## src/rtl/noc_bridge_pkg.sv

```systemverilog
// Shared types for the virtual-channel NoC bridge: flit payload, AXIS data/user layout and credit width.
package noc_bridge_pkg;

    localparam int unsigned NumCred_NocBridge = 8;
    localparam int unsigned FlitDataSize      = 32;

    typedef logic [FlitDataSize-1:0] flit_data_t;
    typedef logic [$clog2(NumCred_NocBridge+1)-1:0] bridge_credit_t;

    typedef enum logic {
        ChanResponse = 1'b0,
        ChanRequest  = 1'b1
    } channel_hdr_e;

    typedef struct packed {
        channel_hdr_e data_hdr;
        flit_data_t   data;
    } data_bits_t;

    typedef struct packed {
        logic           data_validity;
        channel_hdr_e   credits_hdr;
        bridge_credit_t credits;
    } user_bits_t;

endpackage

```

## src/rtl/noc_bridge_credit_cnt.sv

```systemverilog
// Remote-credit counter for one virtual channel: starts full, spends one per flit sent, refilled by remote returns.
module noc_bridge_credit_cnt
    import noc_bridge_pkg::*;
#(
    parameter bridge_credit_t Init = bridge_credit_t'(NumCred_NocBridge)
) (
    input  logic           clk_i,
    input  logic           rst_ni,
    input  logic           dec_i,
    input  logic           inc_valid_i,
    input  bridge_credit_t inc_i,
    output bridge_credit_t cnt_o
);

    bridge_credit_t cnt_q;
    bridge_credit_t inc_amt;
    bridge_credit_t cnt_next;

    // Spend and refill in the same cycle resolve to a single net update.
    always_comb begin
        inc_amt  = inc_valid_i ? inc_i : '0;
        cnt_next = cnt_q + inc_amt - bridge_credit_t'(dec_i);
    end

    always_ff @(posedge clk_i or negedge rst_ni) begin
        if (!rst_ni) begin
            cnt_q <= Init;
        end else begin
            cnt_q <= cnt_next;
        end
    end

    // Overflow or underflow here means the remote bridge broke the credit protocol.
    always @(posedge clk_i) begin
        if (rst_ni) begin
            assert (int'(cnt_q) + int'(inc_amt) <= int'(Init) + int'(dec_i));
            assert (int'(cnt_q) >= int'(dec_i));
        end
    end

    assign cnt_o = cnt_q;

endmodule

```

## src/rtl/noc_bridge_vc_tx.sv

```systemverilog
// Transmit half of the VC NoC bridge: arbitrates req/rsp flits under remote credits onto one AXIS stream,
// piggybacking credits freed by the local receiver.
module noc_bridge_vc_tx
    import noc_bridge_pkg::*;
#(
    parameter int unsigned NumCred = NumCred_NocBridge
) (
    input  logic                          clk_i,
    input  logic                          rst_ni,
    input  logic                          req_valid_i,
    output logic                          req_ready_o,
    input  flit_data_t                    req_data_i,
    input  logic                          rsp_valid_i,
    output logic                          rsp_ready_o,
    input  flit_data_t                    rsp_data_i,
    input  logic                          cred_ret_req_i,
    input  logic                          cred_ret_rsp_i,
    input  logic                          cred_in_valid_i,
    input  channel_hdr_e                  cred_in_hdr_i,
    input  bridge_credit_t                cred_in_i,
    output logic                          axis_tvalid_o,
    input  logic                          axis_tready_i,
    output logic [$bits(data_bits_t)-1:0] axis_tdata_o,
    output logic [$bits(user_bits_t)-1:0] axis_tuser_o
);

    localparam bridge_credit_t CredInit = bridge_credit_t'(NumCred);

    logic           out_vld_p1;
    data_bits_t     out_data_p1;
    user_bits_t     out_user_p1;
    logic           free;
    logic           favour_rsp;
    logic           elig_req, elig_rsp, grant_req, grant_rsp;
    logic           load_data, load_cred, load;
    bridge_credit_t rem_req, rem_rsp;
    bridge_credit_t pend_req, pend_rsp, pend_req_next, pend_rsp_next;
    bridge_credit_t sent_req, sent_rsp, cred_amt;
    channel_hdr_e   cred_hdr;
    data_bits_t     load_data_bits;
    user_bits_t     load_user_bits;

    assign free = !out_vld_p1 | axis_tready_i;

    always_comb begin
        elig_req    = req_valid_i & (rem_req != '0);
        elig_rsp    = rsp_valid_i & (rem_rsp != '0);
        grant_req   = elig_req & (!elig_rsp | !favour_rsp);
        grant_rsp   = elig_rsp & (!elig_req | favour_rsp);
        req_ready_o = grant_req & free;
        rsp_ready_o = grant_rsp & free;
        load_data   = (grant_req | grant_rsp) & free;
        load_cred   = !(grant_req | grant_rsp) & free & ((pend_req != '0) | (pend_rsp != '0));
        load        = load_data | load_cred;
    end

    // Larger pending count wins the piggyback slot; an empty slot is tagged as response.
    always_comb begin
        cred_hdr = ChanResponse;
        cred_amt = '0;
        if ((pend_req != '0) || (pend_rsp != '0)) begin
            if (pend_req >= pend_rsp) begin
                cred_hdr = ChanRequest;
                cred_amt = pend_req;
            end else begin
                cred_hdr = ChanResponse;
                cred_amt = pend_rsp;
            end
        end
        sent_req      = (load && cred_hdr == ChanRequest)  ? cred_amt : '0;
        sent_rsp      = (load && cred_hdr == ChanResponse) ? cred_amt : '0;
        pend_req_next = pend_req - sent_req + bridge_credit_t'(cred_ret_req_i);
        pend_rsp_next = pend_rsp - sent_rsp + bridge_credit_t'(cred_ret_rsp_i);
    end

    always_comb begin
        load_data_bits.data_hdr      = grant_req ? ChanRequest : ChanResponse;
        load_data_bits.data          = '0;
        if (load_data) begin
            load_data_bits.data      = grant_req ? req_data_i : rsp_data_i;
        end
        load_user_bits.data_validity = load_data;
        load_user_bits.credits_hdr   = cred_hdr;
        load_user_bits.credits       = cred_amt;
    end

    // Output stage: single-entry register, refilled only when empty or draining this cycle.
    always_ff @(posedge clk_i or negedge rst_ni) begin
        if (!rst_ni) begin
            out_vld_p1  <= 1'b0;
            out_data_p1 <= '0;
            out_user_p1 <= '0;
        end else if (load) begin
            out_vld_p1  <= 1'b1;
            out_data_p1 <= load_data_bits;
            out_user_p1 <= load_user_bits;
        end else if (axis_tready_i) begin
            out_vld_p1  <= 1'b0;
        end
    end

    always_ff @(posedge clk_i or negedge rst_ni) begin
        if (!rst_ni) begin
            favour_rsp <= 1'b0;
            pend_req   <= '0;
            pend_rsp   <= '0;
        end else begin
            if (load_data) begin
                favour_rsp <= grant_req;
            end
            pend_req <= pend_req_next;
            pend_rsp <= pend_rsp_next;
        end
    end

    always @(posedge clk_i) begin
        if (rst_ni) begin
            assert (pend_req_next <= CredInit);
            assert (pend_rsp_next <= CredInit);
        end
    end

    noc_bridge_credit_cnt #(.Init(CredInit)) u_cnt_req (
        .clk_i       (clk_i),
        .rst_ni      (rst_ni),
        .dec_i       (load_data & grant_req),
        .inc_valid_i (cred_in_valid_i & (cred_in_hdr_i == ChanRequest)),
        .inc_i       (cred_in_i),
        .cnt_o       (rem_req)
    );

    noc_bridge_credit_cnt #(.Init(CredInit)) u_cnt_rsp (
        .clk_i       (clk_i),
        .rst_ni      (rst_ni),
        .dec_i       (load_data & grant_rsp),
        .inc_valid_i (cred_in_valid_i & (cred_in_hdr_i == ChanResponse)),
        .inc_i       (cred_in_i),
        .cnt_o       (rem_rsp)
    );

    assign axis_tvalid_o = out_vld_p1;
    assign axis_tdata_o  = out_data_p1;
    assign axis_tuser_o  = out_user_p1;

endmodule

```

## config.mk

```make
export PLATFORM = asap7
export DESIGN_NAME = noc_bridge_vc_tx
export DESIGN_NICKNAME = d
export VERILOG_FILES = /design/src/rtl/noc_bridge_pkg.sv /design/src/rtl/noc_bridge_credit_cnt.sv /design/src/rtl/noc_bridge_vc_tx.sv
export SDC_FILE = /design/constraint.sdc
export NUM_CORES = 1
export LEC_CHECK = 0
export BUFFER_PORTS_ARGS = -buffer_cell BUFx2_ASAP7_75t_R
export CORE_ASPECT_RATIO = 1.5
export CORE_MARGIN = 1
export CORE_UTILIZATION = 53
export CORNER = BC
export CTS_CLUSTER_SIZE = 30
export DETAILED_ROUTE_END_ITERATION = 16
export GPL_TIMING_DRIVEN = 0
export PLACE_DENSITY = 0.82
export SKIP_CTS_REPAIR_TIMING = 1
export SLEW_MARGIN = 20
export SYNTH_ARGS = -nofsm -noshare
export SYNTH_HDL_FRONTEND = slang
export SYNTH_HIERARCHICAL = 1
export SYNTH_MINIMUM_KEEP_SIZE = 0
export SYNTH_SLANG_ARGS = --single-unit
export TNS_END_PERCENT = 30
```

## constraint.sdc

```tcl
# times in ps, capacitances in fF
create_clock -name clk_i -period 330 [get_ports clk_i]
set_input_delay 66 -clock clk_i [delete_from_list [all_inputs] [get_ports clk_i]]
set_output_delay 66 -clock clk_i [all_outputs]
set_load 5 [all_outputs]
```

After elaboration in Yosys (flattened, before gate mapping)
Index checks and enable logic that the tools add are counted.

storage, ports and cells
  register bits after elaboration = 57
  input bits = 77
  output and inout port bits = 42
  logic and storage cells = 67

cells by class
  add/sub/neg operators = 8
  magnitude comparators = 1
  multiplexer cells = 13
  bitwise gates (word level) = 21
  reduce and logical (&&, ||, !) cells = 13

operators with widths
  cell                 number
  $mux W32             2
  $mux W4              6
  $reduce_bool A4 Y1   4
  $and A1 B1 Y1        13
  $add A4 B1 Y4        2
  $add A4 B4 Y4        2
  $sub A4 B1 Y4        2
  $sub A4 B4 Y4        2
  $or A1 B1 Y1         6
  $logic_not A1 Y1     5
  $mux W1              5
  $ge A4 B4 Y1         1
  $logic_and A1 B1 Y1  2
  $not A1 Y1           2
  $reduce_bool A2 Y1   1
  $logic_or A1 B1 Y1   1

Depth between registers and ports, before layout
Gate-level depths: netlist (run 1).

  word-level depth = 14
  gate-level depth with buffers = 12
  mapped depth without buffers = 11

Cells and area by module
The synthesis (run 1) kept the hierarchy.

modules (own cells, without submodules)
  module                 times used  cells an instance  area an instance (µm²)  sequential area each (µm²)
  noc_bridge_vc_tx       1           281                39.206                  18.575
  noc_bridge_credit_cnt  2           39                 5.307                   1.516

Worst setup path before layout (run 1)
No wires, ideal clock.

  path kind = register -> register
  from = register u_cnt_rsp.cnt_q[1] (netlist: u_cnt_rsp/cnt_o[1])
  to = register u_cnt_req.cnt_q[2] (netlist: u_cnt_req/cnt_o[2])
  library setup time = 14.7 ps
  arrival time = 306.5 ps
  required time = 315.3 ps
  path slack = 8.8 ps
  cell stages (with the launch flop) = 13
  buffers on the path = 1
  period minus slack after synthesis = 321.2 ps
  cell sequence = DFFASRHQNx1 INVx8 OR4x1 NAND2x1 OA21x2 BUFx2 AND3x1 INVx1 AOI21x1 NOR2x1 OR2x2 FAx1 XNOR2x2

between the ends
  longest elaborated chain between the ends = 9
  elaborated cells on any way between the ends = 10
  those cells by class = add/sub (1); bitwise (7); reduce/logical (2)

RTL lines
  element                    RTL line                     RTL
  start, declared            noc_bridge_credit_cnt.sv:15  bridge_credit_t cnt_q;
  start signal, assigned     noc_bridge_credit_cnt.sv:27  cnt_q <= Init;
  start signal, assigned     noc_bridge_credit_cnt.sv:29  cnt_q <= cnt_next;
  $reduce_bool A4 Y1 (*)     noc_bridge_vc_tx.sv:47       elig_rsp = rsp_valid_i & (rem_rsp != '0);
  $and A1 B1 Y1 (*)          noc_bridge_vc_tx.sv:47
  $logic_not A1 Y1           noc_bridge_vc_tx.sv:48       grant_req = elig_req & (!elig_rsp | !favour_rsp);
  $or A1 B1 Y1               noc_bridge_vc_tx.sv:48
  $and A1 B1 Y1              noc_bridge_vc_tx.sv:48
  $or A1 B1 Y1               noc_bridge_vc_tx.sv:52       load_data = (grant_req | grant_rsp) & free;
  $and A1 B1 Y1              noc_bridge_vc_tx.sv:52
  $and A1 B1 Y1 (*)          noc_bridge_vc_tx.sv:126      .dec_i (load_data & grant_req),
  $sub A4 B1 Y4 (*)          noc_bridge_credit_cnt.sv:22  cnt_next = cnt_q + inc_amt - bridge_credit_t'(dec_i);
  via u_cnt_req.cnt_next[2]  noc_bridge_credit_cnt.sv:17  bridge_credit_t cnt_next;
  end signal, assigned       noc_bridge_credit_cnt.sv:27
  end signal, assigned       noc_bridge_credit_cnt.sv:29
  end, declared              noc_bridge_credit_cnt.sv:15

The timed path passes the listed nets; every way through them passes the cells marked *.
A chain may end at the register's enable or synchronous reset.

Final worst setup path (run 1)
  from = register u_cnt_rsp.cnt_q[1] (netlist: u_cnt_rsp/cnt_o[1])
  to = output req_ready_o

between the ends
  longest elaborated chain between the ends = 6

RTL lines
  element             RTL line                RTL
  $reduce_bool A4 Y1  noc_bridge_vc_tx.sv:47
  $and A1 B1 Y1       noc_bridge_vc_tx.sv:47
  $logic_not A1 Y1    noc_bridge_vc_tx.sv:48
  $or A1 B1 Y1        noc_bridge_vc_tx.sv:48
  $and A1 B1 Y1       noc_bridge_vc_tx.sv:48
  $and A1 B1 Y1       noc_bridge_vc_tx.sv:50  req_ready_o = grant_req & free;
  end, declared       noc_bridge_vc_tx.sv:11  output logic req_ready_o,

Every way passes these cells.

==> results of run 1 <==
how the worst min path moves through the flow:
stage                           end  slack (ps)  depth (start not counted)
floorplan           axis_tuser_o[4]          37                          1
global placement    axis_tuser_o[4]          38                          1
detailed placement  axis_tuser_o[0]          39                          1
CTS                     pend_rsp[0]          25                          2
global route            pend_rsp[0]          24                          2
finish                  pend_rsp[0]          27                          2
power by group:
part           switching, uW  leakage, uW  total [uW]  internal [uW]
registers               67.7      0.00645         438            370
logic                    402       0.0251         822            420
clock network           99.9      0.00167         244            144
through the flow:
step	cells	util	worst slack (ps)
6_report	634	0.715	17.8
5_1_grt	634	0.715	8.61
4_1_cts	633	0.713	-8.52
3_5_place_dp	617	0.691	6.04
3_3_place_gp	617	0.691	10.6
2_1_floorplan	413	-	8.78
cell usage after synthesis:
cell type	count	area [sq um]
OA21x2	5	0.510
OAI22x1	2	0.292
AO21x1	48	4.20
XNOR2x1	3	0.525
OR2x2	8	0.700
NAND2x1	7	0.612
DFFASRHQNx1	57	21.6
AOI211x1	1	0.175
TIEHIx1	3	0.131
OR2x4	2	0.233
AO32x1	3	0.350
XNOR2x2	15	2.41
AND2x2	42	3.67
MAJx2	3	0.394
AND2x4	3	0.437
BUFx2	13	0.948
INVx8	2	0.292
AND4x1	1	0.102
OR4x1	2	0.204
INVx1	62	2.71
AO32x2	29	3.81
AO221x1	3	0.437
AOI21x1	4	0.467
OAI21x1	5	0.583
FAx1	2	0.408
AND3x1	11	0.962
AND5x1	1	0.117
NOR2x1	6	0.525
AO31x2	1	0.233
OA211x2	2	0.233
BUFx6f	7	1.02
OR3x1	6	0.525
cell usage in the layout, fill, tap and decap left out, types with 7 or more instances in the layout:
cell type    count
XNOR2x2         15
AND2x2          42
AO21x1          48
INVx1           62
AND3x1          10
BUFx6f           8
BUFx4            9
AO32x2          29
DFFASRHQNx1     57
TIEHIx1         57
NAND2x1          7
OR2x2            8
BUFx2          130
layout make-up:
type	count	area (sq um)	area share
clock buffer	13	1.79	0.0274
timing repair buffer	120	8.84	0.135
tap	86	2.51	0.0383
tie	57	2.49	0.0381
buffer	19	1.90	0.0289
inverter	64	3.00	0.0459
clock inverter	3	0.219	0.00334
sequential	57	21.6	0.330
multi-input combinational	215	23.1	0.353
cell families after synthesis:
kind of cell / Yosys count
fa+ha+maj: 5
buf+inv: 84
flops: 57
compound gates: 103
other cells: 3
xor+xnor: 18
simple gates: 89
state kept, by name (all words and copies together) (netlist names):
| name | flops |
|---|---|
| pend_rsp | 4 |
| axis_tuser_o | 6 |
| pend_req | 4 |
| u_cnt_req/cnt_o | 4 |
| axis_tvalid_o | 1 |
| favour_rsp | 1 |
| u_cnt_rsp/cnt_o | 4 |
| axis_tdata_o | 33 |
routing by layer:
layer | vias up | track usage | share of wire
M5 | 0 | 0.0556 | 0.072
M4 | 68 | 0.0236 | 0.10
M6 | 0 | 0 | 0
M3 | 255 | 0.210 | 0.52
M1 | 1504 | - | -
M2 | 2074 | 0.188 | 0.31
M7 | - | 0 | 0
==> summary.txt, run 1 <==
Clock tree
  • CTS tree: done
  • Clock transition at path regs: between 10 and 15 ps
  • Cts bufs inserted: 9
  • CTS sink count: 57
  • Worst-Skew Late Latency: about 45 ps
  • Number of H-tree levels: 3
  • CTS Buffer Depth: 2
  • Root Driver: BUFx4

Timing
  • Fin crit period: ~310 ps
  • Max-slew violations: 0
  • Crit share post-route: 0.946
  • WHS: about 27 ps
  • Max Freq: 3.20 GHz
  • Slew margin rel.: 0.356
  • Final TNS setup: 0 ps
  • RSZ-0062 raised after global routing: no
  • Tightest Pin Transition: around 200 ps
  • # setup viols final: 0
  • Worst clock skew: around 2.6 ps
  • Final hold viol count: 0

Synthesis
  • FF+latch count, synth: 57
  • Sequential area share after synthesis: 0.434
  • Mapped cell area: 49.8 sq um
  • Post-synthesis compound-gate area fraction: 0.227
  • Cell count after synthesis: between 300 and 400
  • Ys Warns: 34
  • Synth cell types: 32
  • Largest family of logic cells by synthesized area: compound AO/OA/AOI/OAI gates
  • Adder-cell share of the synthesized area: 0.0161
  • Simple-gate share of the synthesized area: 0.162
  • XOR/XNOR Fraction of Synth Area: 0.0588
  • Mapped Avg Cell Area: around 0.14 sq um

Worst setup path
  • Req. time, crit path: roughly 260 ps
  • CP Capture Type: output port
  • R2R setup slack: around 28 ps
  • Worst reg2reg startpoint: u_cnt_rsp/cnt_o[1]
  • CP max stage delay: between 40 and 50 ps
  • Buffers & Inverters on Critical Path: 3
  • End of the critical path: req_ready_o
  • Largest delay contributor family on the critical path: simple AND/OR/NAND/NOR gates
  • Reg2reg end: u_cnt_req/cnt_o[2]
  • WP data arrival: roughly 250 ps
  • Crit. Startpoint: u_cnt_rsp/cnt_o[1]
  • Critical path, cell by cell: BUFx6f, INVx8, OR4x1, NAND2x1, OA21x2, AND3x2, BUFx2
  • R2R depth: 12
  • Critical path startpoint category: register
  • Worst Path Class, Setup: reg -> out
  • CP Max Fanout: 15
  • Worst path slowest cell: DFFASRHQNx1
  • CP Depth: 7

Detailed routing
  • Initial DRC Count: 64
  • WL M2: around 330 microns
  • M3 WL: 556 microns
  • Vias per inst: 6.15
  • Post-DRT Antenna Nets: 0
  • M4 wire length: between 100 and 150 microns
  • Drt first pass iters: 4
  • WL/cell: around 1.7 microns
  • DRC viols: 0
  • Vias: 3901
  • Overall routed net length: approximately 1100 microns

Layout
  • Final net count: around 620
  • Fin area: between 60 and 70 sq um
  • Share of cells above drive strength 1: 0.489
  • Fillers: between 400 and 500
  • Layout area overhead: 31.4%
  • Antenna cells: 0

Floorplan
  • Row count: 43
  • Die Y-Extent: approximately 14 microns
  • Core ar.: 91.5 sq um
  • Initial Utilization: 0.544
  • I/O pin count: approximately 120
  • Die W: between 9 and 10 microns
  • Die area: between 100 and 150 sq um

Placed design
  • Port Buf Inserts: approximately 120
  • Hpwl dp: 856 microns
  • Dpl cell area: between 60 and 70 sq um
  • Gpl congestion: about 0.56

Global routing
  • Vias in the first global route: between 3000 and 4000
  • Grt ovf: 0
  • First-pass GRT wire length: around 1700 microns
  • Largest net degree at the start of global routing: 58
  • GRT Total Usage: 0.0976

Power and ir drop
  • Max VDD drop: 6.73 mV
  • Pwr Density: roughly 23000 nW/um^2
  • Tot Pwr: 1500 uW
  • Pleak: 0.0332 uW

Run
  • Max-Cap Viols: 0

Min path
  • Hold Path Class: in -> reg
  • Min-delay src: cred_ret_rsp_i

Outcome
  • Status: completed
No activity file was read; power rests on OpenSTA's default activity.
==> run 2, diff against run 1 <==
Settings changed: BUFFER_PORTS_ARGS -buffer_cell BUFx2_ASAP7_75t_R to default, CORE_UTILIZATION 53 to 62, DONT_BUFFER_PORTS from default to 1, PLACE_DENSITY 0.82 to 0.8.
==> summary.txt, run 2 (synthesis results as in run 1) <==
Outcome
  • Status: completed

Floorplan
  • Initial Utilization: 0.633 (+0.0885)
  • Die area: 121 sq um (-12%)
  • Die W: 9.32 microns (-6.0%)
  • Core ar.: 78.7 sq um (-14%)
  • Die Y-Extent: 13.0 microns (-6.5%)
  • Row count: 40 (-7.0%)
  • I/O pin count: 119 (unchanged)

Detailed routing
  • Overall routed net length: 975 microns (-9.1%)
  • Vias per inst: 6.74 (+9.5%)
  • DRC viols: 0 (unchanged)
  • M4 wire length: 119 microns (+9.2%)
  • Initial DRC Count: 50 (-22%)
  • Drt first pass iters: 3 (-1)
  • Post-DRT Antenna Nets: 0 (unchanged)
  • WL/cell: 1.90 microns (+13%)
  • M3 WL: 502 microns (-9.7%)
  • Vias: 3449 (-12%)
  • WL M2: 281 microns (-15%)

Worst setup path
  • Req. time, crit path: 362 ps (+98 ps)
  • Critical path, cell by cell: BUFx6f, INVx8, OR4x1, NAND2x1, OA21x2, BUFx2, AND3x4, INVx1, AOI21x1, NOR2x1, OR2x2, FAx1, XNOR2x2
  • CP Depth: 13 (+6)
  • CP max stage delay: 43 ps (about the same)
  • Worst reg2reg startpoint: u_cnt_rsp/cnt_o[1]
  • Worst Path Class, Setup: reg -> reg
  • Buffers & Inverters on Critical Path: 4 (+1)
  • Reg2reg end: u_cnt_req/cnt_o[2]
  • CP Capture Type: register
  • Worst path slowest cell: DFFASRHQNx1
  • R2R depth: 13 (+1)
  • WP data arrival: 347 ps (+101 ps)
  • Largest delay contributor family on the critical path: simple AND/OR/NAND/NOR gates
  • Critical path startpoint category: register
  • End of the critical path: u_cnt_req/cnt_o[2]
  • Crit. Startpoint: u_cnt_rsp/cnt_o[1]
  • CP Max Fanout: 10 (-5)
  • R2R setup slack: 15 ps (-13 ps)

Global routing
  • GRT Total Usage: 0.100 (+0.00280)
  • Vias in the first global route: 3335 (-14%)
  • First-pass GRT wire length: 1530 microns (-11%)
  • Grt ovf: 0 (unchanged)
  • Largest net degree at the start of global routing: 58 (unchanged)

Clock tree
  • CTS tree: done
  • CTS sink count: 57 (unchanged)
  • Clock transition at path regs: 15 ps (about the same)
  • Number of H-tree levels: 3 (unchanged)
  • Worst-Skew Late Latency: 45 ps (about the same)
  • CTS Buffer Depth: 2 (unchanged)
  • Root Driver: BUFx4
  • Cts bufs inserted: 9 (unchanged)

Run
  • Max-Cap Viols: 0 (unchanged)

Layout
  • Max reg flops: 33 (unchanged)
  • Final net count: 506 (-19%)
  • Fillers: 443 (-8.5%)
  • Most frequent cells in the layout: INVx1 (62), DFFASRHQNx1 (57), TIEHIx1 (57)
  • Most common cell after layout, fill and taps aside: INVx1
  • Fin area: 56.8 sq um (-13%)
  • Antenna cells: 0 (unchanged)
  • Share of cells above drive strength 1: 0.352 (-0.137)
  • Layout area overhead: 14.0%

Timing
  • Max-slew violations: 0 (unchanged)
  • Max Freq: 3.17 GHz (-0.88%)
  • Worst clock skew: 2.75 ps (+0.180 ps)
  • Tightest Pin Transition: 77.7 ps (-128 ps)
  • Fin crit period: 315 ps (+2.79 ps)
  • Final hold viol count: 0 (unchanged)
  • Final TNS setup: 0 ps (unchanged)
  • Crit share post-route: 0.955 (+0.00844)
  • Slew margin rel.: 0.757 (+0.401)
  • # setup viols final: 0 (unchanged)
  • RSZ-0062 raised after global routing: no

Placed design
  • Gpl congestion: 0.584 (+3.8%)
  • Dpl cell area: 54.5 sq um (-14%)
  • Hpwl dp: 769 microns (-10%)
  • Port Buf Inserts: 0 (-100%)

Power and ir drop
  • Max VDD drop: 5.61 mV (-17%)
  • Pleak: 0.0279 uW (-16%)
  • Pwr Density: 24600 nW/um^2 (+7.1%)

Min path
  • Hold Path Class: in -> async
[run 2: changes by cell type in the layout (fill, tap and decap cells not counted)]
cell,previous run,this run
AND3x2,1,0
AND3x4,0,1
BUFx12,3,1
BUFx2,130,17
BUFx3,1,0
BUFx8,1,3
INVx3,3,1
[run 2: where the power goes]
group	internal [uW]	switching, uW	leakage [uW]
Combinational	357	373	0.0200
Sequential	369	69.0	0.00645
Clock	135	93.7	0.00151
[run 2: worst min path at each step]
stage,startpoint,end,slack (ps)
2_1_floorplan,axis_tuser_o[4],axis_tuser_o[4],37
3_3_place_gp,axis_tuser_o[4],axis_tuser_o[4],38
3_5_place_dp,axis_tuser_o[0],axis_tuser_o[0],39
4_1_cts,rst_ni,axis_tdata_o[20],1
5_1_grt,rst_ni,axis_tdata_o[23],0.4
6_report,rst_ni,axis_tdata_o[23],3
[run 2: layout make-up]
type / count / area (sq um) / share of cell area
Timing Repair Buffer: 3 / 0.292 / 0.00513
Tie cell: 57 / 2.49 / 0.0439
Multi-Input combinational cell: 215 / 23.2 / 0.409
Sequential cell: 57 / 21.6 / 0.380
Clock inverter: 1 / 0.0729 / 0.00128
Clock buffer: 15 / 1.82 / 0.0321
Buffer: 20 / 1.97 / 0.0346
Tap cell: 80 / 2.33 / 0.0411
Inverter: 64 / 3.00 / 0.0529
[run 2: worst register-to-register path, stage delays in order, from the launching register on]
cell and delay, ps:
DFFASRHQNx1 43, BUFx6f 17, INVx8 6, OR4x1 28
NAND2x1 17, OA21x2 25, BUFx2 25, AND3x4 29
INVx1 16, AOI21x1 19, NOR2x1 15, OR2x2 20
FAx1 18, XNOR2x2 24
[run 2: per-layer routing]
layer,global-route usage,up-vias,part of all wire
M2,0.191,1823,0.29
M3,0.213,280,0.51
M5,0.0470,0,0.074
M4,0.0435,75,0.12
M7,0,-,0
M1,-,1271,-
M6,0,0,0
[run 2: through the flow]
stage               total power (uW)  setup slack (ps)  utilization  hold WS [ps]  cells
floorplan                       1110              8.78            -          36.9    413
global placement                1160             -7.72        0.692          38.1    493
detailed placement              1170             -9.88        0.692          38.7    493
CTS                             1390             -12.3        0.716          1.17    509
global route                    1440              6.88        0.722         0.417    512
finish                          1400              15.0        0.722          2.92    512
